File: config.mk
export PLATFORM = ihp-sg13g2
export DESIGN_NAME = bike_2_keygen_top_flat
export DESIGN_NICKNAME = d
export VERILOG_FILES = /design/src/rtl/bike_2_keygen_top_if.sv /design/src/rtl/bike_2_keygen_top.sv /design/src/flat_wrapper.sv
export SDC_FILE = /design/constraint.sdc
export NUM_CORES = 2
export LEC_CHECK = 0
export BUFFER_PORTS_ARGS = -buffer_cell sg13g2_buf_4
export CAP_MARGIN = 20
export CORE_MARGIN = 30
export CORE_UTILIZATION = 50
export CTS_CLUSTER_DIAMETER = 80
export DETAILED_ROUTE_END_ITERATION = 6
export HOLD_SLACK_MARGIN = 0.06
export PLACE_DENSITY = 0.71
export SETUP_SLACK_MARGIN = 0.15
export SLEW_MARGIN = 5
export SYNTH_ARGS = -nofsm -noshare
export SYNTH_HDL_FRONTEND = slang
export SYNTH_SLANG_ARGS = --single-unit
File: constraint.sdc
create_clock -name clk -period 1.9 [get_ports clk]
set_input_delay 0.095 -clock clk [delete_from_list [all_inputs] [get_ports clk]]
set_output_delay 0.095 -clock clk [all_outputs]
set_load 0.01 [all_outputs]
File: src/rtl/bike_2_keygen_top_if.sv
// rtl/bike_2_keygen_top_if.sv - control, PRNG handshake and serial key output bundle
interface bike_2_keygen_top_if;
  logic        start;
  logic        rng_valid;
  logic [63:0] rng_in;
  logic [1:0]  rng_start;
  logic        h0_out;
  logic        h1_out;
  logic        f_out;
  logic        out_valid;
  logic        done;

  modport master (
    output start, rng_valid, rng_in,
    input  rng_start, h0_out, h1_out, f_out, out_valid, done
  );

  modport slave (
    input  start, rng_valid, rng_in,
    output rng_start, h0_out, h1_out, f_out, out_valid, done
  );
endinterface

File: src/rtl/bike_2_keygen_top.sv
// rtl/bike_2_keygen_top.sv - BIKE-2 keygen: sparse h0/h1 sampling, h0 inversion, f = h1*h0^-1, serial output
module bike_2_keygen_top #(
  parameter int R  = 101,
  parameter int D  = 15,
  parameter int LR = 7
) (
  input  logic               clk,
  input  logic               rst_b,
  bike_2_keygen_top_if.slave bus
);
  localparam int             WW  = $clog2(D + 1);
  localparam logic [R-1:0]   ONE = {{(R-1){1'b0}}, 1'b1};
  localparam logic [LR:0]    R_W = (LR+1)'(R);

  typedef enum logic [2:0] {
    S_IDLE, S_REQ, S_WAIT, S_SQ, S_INV, S_MUL, S_OUT, S_DONE
  } state_t;

  state_t          r_state;
  logic [R-1:0]    r_h0, r_h1, r_a, r_s;
  logic [R-1:0]    r_rot, r_mb, r_acc;
  logic [WW-1:0]   r_w;
  logic            r_sel, r_seed;
  logic [LR-1:0]   r_cnt, r_iter;
  logic [1:0]      r_rng_start;
  logic            r_h0_out, r_h1_out, r_f_out, r_out_valid, r_done;

  logic [LR-1:0]   w_p;
  logic [R-1:0]    w_onehot, w_cur, w_sq, w_rot_nx, w_mul_res;
  logic            w_accept, w_full;
  logic            w_unused_rng;

  assign w_p          = bus.rng_in[LR-1:0];
  assign w_unused_rng = &{1'b0, bus.rng_in[63:LR]};
  // A position >= R shifts the one-hot out entirely, so the range test only guards acceptance.
  assign w_onehot     = ONE << w_p;
  assign w_cur        = r_sel ? r_h1 : r_h0;
  assign w_accept     = ({1'b0, w_p} < R_W) && ((w_cur & w_onehot) == '0);
  assign w_full       = (r_w == WW'(D - 1));
  assign w_rot_nx     = {r_rot[R-2:0], r_rot[R-1]};
  assign w_mul_res    = r_acc ^ (r_mb[0] ? r_rot : '0);

  // Squaring in GF(2)[x]/(x^R-1) is a fixed bit permutation i -> 2i mod R.
  always_comb begin
    w_sq = '0;
    for (int i = 0; i < R; i++) begin
      w_sq[(2 * i) % R] = r_s[i];
    end
  end

  always_ff @(posedge clk or negedge rst_b) begin
    if (!rst_b) begin
      r_state     <= S_IDLE;
      r_h0        <= '0;
      r_h1        <= '0;
      r_a         <= '0;
      r_s         <= '0;
      r_rot       <= '0;
      r_mb        <= '0;
      r_acc       <= '0;
      r_w         <= '0;
      r_sel       <= 1'b0;
      r_seed      <= 1'b0;
      r_cnt       <= '0;
      r_iter      <= '0;
      r_rng_start <= 2'b00;
      r_h0_out    <= 1'b0;
      r_h1_out    <= 1'b0;
      r_f_out     <= 1'b0;
      r_out_valid <= 1'b0;
      r_done      <= 1'b0;
    end else begin
      r_rng_start <= 2'b00;
      r_done      <= 1'b0;
      case (r_state)
        S_IDLE: begin
          if (bus.start) begin
            r_h0    <= '0;
            r_h1    <= '0;
            r_w     <= '0;
            r_sel   <= 1'b0;
            r_seed  <= 1'b1;
            r_state <= S_REQ;
          end
        end
        S_REQ: begin
          r_rng_start <= r_seed ? 2'b10 : 2'b01;
          r_seed      <= 1'b0;
          r_state     <= S_WAIT;
        end
        S_WAIT: begin
          if (bus.rng_valid) begin
            r_state <= S_REQ;
            if (w_accept) begin
              if (r_sel) r_h1 <= r_h1 | w_onehot;
              else       r_h0 <= r_h0 | w_onehot;
              if (w_full) begin
                r_w <= '0;
                if (!r_sel) begin
                  r_sel <= 1'b1;
                end else begin
                  r_a     <= ONE;
                  r_s     <= r_h0;
                  r_iter  <= '0;
                  r_state <= S_SQ;
                end
              end else begin
                r_w <= r_w + 1'b1;
              end
            end
          end
        end
        S_SQ: begin
          r_s     <= w_sq;
          r_rot   <= w_sq;
          r_mb    <= r_a;
          r_acc   <= '0;
          r_cnt   <= '0;
          r_state <= S_INV;
        end
        S_INV: begin
          r_acc <= w_mul_res;
          r_rot <= w_rot_nx;
          r_mb  <= r_mb >> 1;
          r_cnt <= r_cnt + 1'b1;
          if (r_cnt == LR'(R - 1)) begin
            r_cnt <= '0;
            if (r_iter == LR'(R - 3)) begin
              r_rot   <= r_h1;
              r_mb    <= w_mul_res;
              r_acc   <= '0;
              r_state <= S_MUL;
            end else begin
              r_a     <= w_mul_res;
              r_iter  <= r_iter + 1'b1;
              r_state <= S_SQ;
            end
          end
        end
        S_MUL: begin
          r_acc <= w_mul_res;
          r_rot <= w_rot_nx;
          r_mb  <= r_mb >> 1;
          r_cnt <= r_cnt + 1'b1;
          if (r_cnt == LR'(R - 1)) begin
            // Multiplier registers are reused as the three output shift registers.
            r_cnt       <= '0;
            r_out_valid <= 1'b1;
            r_h0_out    <= r_h0[0];
            r_h1_out    <= r_h1[0];
            r_f_out     <= w_mul_res[0];
            r_rot       <= r_h0 >> 1;
            r_mb        <= r_h1 >> 1;
            r_acc       <= w_mul_res >> 1;
            r_state     <= S_OUT;
          end
        end
        S_OUT: begin
          if (r_cnt == LR'(R - 1)) begin
            r_out_valid <= 1'b0;
            r_h0_out    <= 1'b0;
            r_h1_out    <= 1'b0;
            r_f_out     <= 1'b0;
            r_done      <= 1'b1;
            r_state     <= S_DONE;
          end else begin
            r_h0_out <= r_rot[0];
            r_h1_out <= r_mb[0];
            r_f_out  <= r_acc[0];
            r_rot    <= r_rot >> 1;
            r_mb     <= r_mb >> 1;
            r_acc    <= r_acc >> 1;
            r_cnt    <= r_cnt + 1'b1;
          end
        end
        S_DONE: begin
          r_state <= S_IDLE;
        end
        default: r_state <= S_IDLE;
      endcase
    end
  end

  assign bus.rng_start = r_rng_start;
  assign bus.h0_out    = r_h0_out;
  assign bus.h1_out    = r_h1_out;
  assign bus.f_out     = r_f_out;
  assign bus.out_valid = r_out_valid;
  assign bus.done      = r_done;
endmodule

File: src/flat_wrapper.sv
// flat-port wrapper written by rule: the top's interface ports become plain ports
module bike_2_keygen_top_flat 
#(
  parameter int R  = 101,
  parameter int D  = 15,
  parameter int LR = 7
)
  (clk, rst_b, bus_start, bus_rng_valid, bus_rng_in, bus_rng_start, bus_h0_out, bus_h1_out, bus_f_out, bus_out_valid, bus_done);
  bike_2_keygen_top_if bus_i ();
  input  logic clk;
  input  logic rst_b;
  input wire logic [$bits(bus_i.start)-1:0] bus_start;
  input wire logic [$bits(bus_i.rng_valid)-1:0] bus_rng_valid;
  input wire logic [$bits(bus_i.rng_in)-1:0] bus_rng_in;
  output wire logic [$bits(bus_i.rng_start)-1:0] bus_rng_start;
  output wire logic [$bits(bus_i.h0_out)-1:0] bus_h0_out;
  output wire logic [$bits(bus_i.h1_out)-1:0] bus_h1_out;
  output wire logic [$bits(bus_i.f_out)-1:0] bus_f_out;
  output wire logic [$bits(bus_i.out_valid)-1:0] bus_out_valid;
  output wire logic [$bits(bus_i.done)-1:0] bus_done;
  assign bus_i.start = bus_start;
  assign bus_i.rng_valid = bus_rng_valid;
  assign bus_i.rng_in = bus_rng_in;
  assign bus_rng_start = bus_i.rng_start;
  assign bus_h0_out = bus_i.h0_out;
  assign bus_h1_out = bus_i.h1_out;
  assign bus_f_out = bus_i.f_out;
  assign bus_out_valid = bus_i.out_valid;
  assign bus_done = bus_i.done;
  bike_2_keygen_top #(.R(R), .D(D), .LR(LR)) u_core (.clk(clk), .rst_b(rst_b), .bus(bus_i));
endmodule
==> impl_metrics.ini <==
[synthesis]
ys_seq_area_share_pct = 49.8
yosysTopAreaCellShare_pct = 49.8
synthDistinctLibCells = 39
synth_fp_nets = 4309
avgSynthCellArea_um2 = 17.1
yosys.area.top_type = dfrbpq_1
synth_area_leaders = dfrbpq_1 50%, mux2_1 9.5%, o21ai_1 6.6%
synthCells = 4241
syn_area_mm2 = 0.0726
ys_seq_elements = 737
synth_warnings = 1

[cells_and_area]
drive_gt1_share_pct = 11.3
design_area_mm2 = 0.0854
fin_nets = 5077
area_delta_synth_final_pct = 17.7
stdcell_count = 5012
antennaDiodeCount = 0

[critical_path]
critPathCapture = u_core.r_h0[89]
cp_max_fo = 8
crit_arrival_ns = 2.44
crit_path_start = u_core.r_sel
reg2reg_slack_ns = -0.34
cp.required_ns = 2.10
rr_endpoint = u_core.r_h0[89]
cp-end-kind = flip-flop
start_kind = flip-flop
timing.rr.start = u_core.r_sel
crit_type = flip-flop to flip-flop
rr_worst_depth = 15

[pwr]
p_clk_share_pct = 22.5
p_sw_share_pct = 28.6
p_leak_nw = 4320
power_density_mw_per_mm2 = 700
total_power_mw = 59.8
netSwitchingPower_mw = 17.1
power_frac_seq_pct = 47.4
p_int_mw = 42.7
comb_power_share_pct = 30.2
ir_drop_uv = 28300

[sta]
rsz0062_at_grt = true
final-hold-violation-count = 0
maxSlewViolCount = 0
drv_fanout = 1
period_minus_slack_ns = 2.24
skew_ns = 0.0130
fmax_mhz = 447
relSlewSlack_pct = 78.9
final.setup.tns_ns = -105.89
fin_crit_sh_pct = 118
tightest_slew_ns = 0.528
setup_violations = 417
fin_ws_ns = -0.338

[route]
via_per_inst = 7.35
drt-metal2-wl_mm = 87.4
drc = 0
drtIter0Drc = 2943
wl_metal4_mm = 15.7
vias = 36900
first_pass_iters = 5
drtAntennaViolNets = 0
wl_per_cell_um = 37.9
drt-total-wl_mm = 190
wl_metal3_mm = 86.5

[clock_network]
root_buffer = buf_16
path_clk_slew_ns = 0.02
clkLatencyLatePin_ns = 0.36
cts_buffer_depth = 3
h-tree-depth = 4
cts_made_buffers = 110
cts.sinks = 737
cts_tree = done

[placement]
post-place-ws_ns = -0.444
dp_cells = 4846
gp_congestion = 0.580
placed_cell_area_mm2 = 0.0778
io_buffers = 17
dp.final_hpwl_mm = 148

[global_route]
grt_pass1_wl_mm = 278
grtUsageTotal_pct = 12.3
grt_max_degree = 17
grt_pass1_vias = 35600
antenna_found_initial = 1
gr-total-overflow = 0

[floorplan]
core_mm2 = 0.144
n_tap_cell = 0
io_pins = 75
initial_core_util_pct = 50.4
die_y_um = 441
rows = 100
fp.dieW_um = 441
die_area_mm2 = 0.194

[flow_run]
cap_violations = 0

[status]
status = finished with violations
violations = fanout limit, setup timing

[min_path]
min_path_type = input pin to asynchronous set/reset pin
-- how the worst min path moves through the flow --
| stage | start | endpoint | slack [ns] | depth (start not counted) |
|---|---|---|---|---|
| detailed placement | u_core.r_seed | u_core.bus.rng_start[0] | 0.27 | 1 |
| finish | rst_b | u_core.r_h1[77] | 0.16 | 3 |
| global route | rst_b | u_core.r_h1[84] | 0.12 | 3 |
| CTS | rst_b | u_core.r_h1[84] | 0.11 | 3 |
| global placement | u_core.r_seed | u_core.bus.rng_start[0] | 0.26 | 1 |
| floorplan | rst_b | u_core.bus.done | 0.19 | 0 |
-- metal layers --
metal	vias to the layer above	share of wire [%]	GRT usage [%]
Metal1	17200	-	-
Metal2	17600	46	28.9
Metal3	1947	45	20.2
Metal4	76	8.2	0.889
Metal5	-	0.35	0.0415
-- synth_stat cells --
| cell type | instances |
|---|---|
| nand2_2 | 4 |
| or2_1 | 4 |
| buf_16 | 20 |
| and2_1 | 29 |
| dfrbpq_1 | 737 |
| inv_1 | 117 |
| a21oi_1 | 340 |
| mux4_1 | 3 |
| and3_1 | 5 |
| xor2_1 | 100 |
| nor2_1 | 235 |
| inv_4 | 1 |
| xnor2_1 | 1 |
| inv_2 | 1 |
| or3_1 | 4 |
| nand2b_1 | 11 |
| nand3_1 | 195 |
| and4_1 | 8 |
| nand2_1 | 574 |
| buf_4 | 61 |
| a221oi_1 | 104 |
| nor2b_2 | 2 |
| buf_8 | 28 |
| nor3_1 | 10 |
| or4_1 | 3 |
| nand3b_1 | 7 |
| mux2_1 | 378 |
| a21o_1 | 4 |
| a21oi_2 | 1 |
| nor3_2 | 4 |
| buf_1 | 244 |
| nor2b_1 | 21 |
| nor4_1 | 3 |
| a22oi_1 | 327 |
| nor2_2 | 4 |
| o21ai_1 | 530 |
| nand4_1 | 26 |
| buf_2 | 90 |
| nor4_2 | 5 |
-- worst max-delay path, stage by stage, from the launching register on --
cell,delay [ns]
dfrbpq_2,0.21
buf_8,0.11
buf_8,0.10
mux2_1,0.18
nand3_1,0.06
a21oi_1,0.10
nor4_2,0.17
and4_1,0.19
nand3_1,0.12
buf_8,0.11
nor3_2,0.13
buf_2,0.16
nand3_1,0.12
buf_2,0.11
buf_8,0.09
o21ai_1,0.13
-- cells in the final DEF, fill, tap and decap left out, types with 20 or more instances in the layout --
master,n
mux2_1,377
nor2_1,233
a22oi_1,327
a221oi_1,104
nand4_1,26
nand3_1,195
buf_2,160
xor2_1,100
dfrbpq_1,733
inv_1,116
and2_1,27
buf_1,704
buf_16,167
buf_4,77
buf_8,104
nor2b_1,20
o21ai_1,530
nand2_1,565
a21oi_1,334
-- area by class of cell --
class / instances / area [µm²]
Fill cell: 7203 / 58500
Sequential cell: 737 / 36100
Multi-Input combinational cell: 2942 / 30900
Timing Repair Buffer: 1099 / 12600
Clock buffer: 114 / 5150
Inverter: 119 / 657
Clock inverter: 1 / 10.9
-- cells by family after synthesis --
| group | after synthesis | share of synthesized area (%) |
|---|---|---|
| AOI/OAI and AO/OA | 1306 | 17.9 |
| and+or+nand+nor | 1154 | 12.8 |
| DFF | 737 | 49.8 |
| buffers and inverters | 562 | 7.85 |
| muxes | 381 | 9.61 |
| xor gates and xnor gates | 101 | 2.02 |
-- timing repair --
item	4_1_cts	5_1_grt
setup buffers	26	24
endpoints found under the hold margin	2	0
gates resized for setup	116	88
pin swaps	145	28
setup endpoints to repair	587	660
hold buffers	1	0
-- sequential cells by signal (all words and copies together), names as in the netlist --
register              count
u_core.r_iter             7
u_core.bus.out_valid      1
u_core.bus.f_out          1
u_core.r_s              101
u_core.r_cnt              7
u_core.r_sel              1
u_core.r_mb             101
u_core.r_state            3
u_core.r_acc            101
u_core.r_seed             1
u_core.r_h1             101
u_core.r_a              101
u_core.bus.h1_out         1
u_core.bus.done           1
u_core.r_h0             101
u_core.r_rot            101
u_core.bus.rng_start      2
u_core.r_w                4
u_core.bus.h0_out         1
-- stage by stage --
stage               utilization [%]  hold slack, ns
floorplan                         -           0.192
global placement               54.1           0.264
detailed placement             54.1           0.270
CTS                            58.8           0.108
global route                   59.3           0.125
finish                         59.3           0.160
-- power groups by stage --
stage	clock network, mW	registers, mW	logic [mW]
3_3_place_gp	0	28.3	16.5
4_1_cts	13.3	28.2	17.5
3_5_place_dp	0	28.4	16.9
2_1_floorplan	0	27.5	12.0
5_1_grt	13.9	28.6	19.6
6_report	13.4	28.3	18.0
No activity file was read; power rests on OpenSTA's default activity.
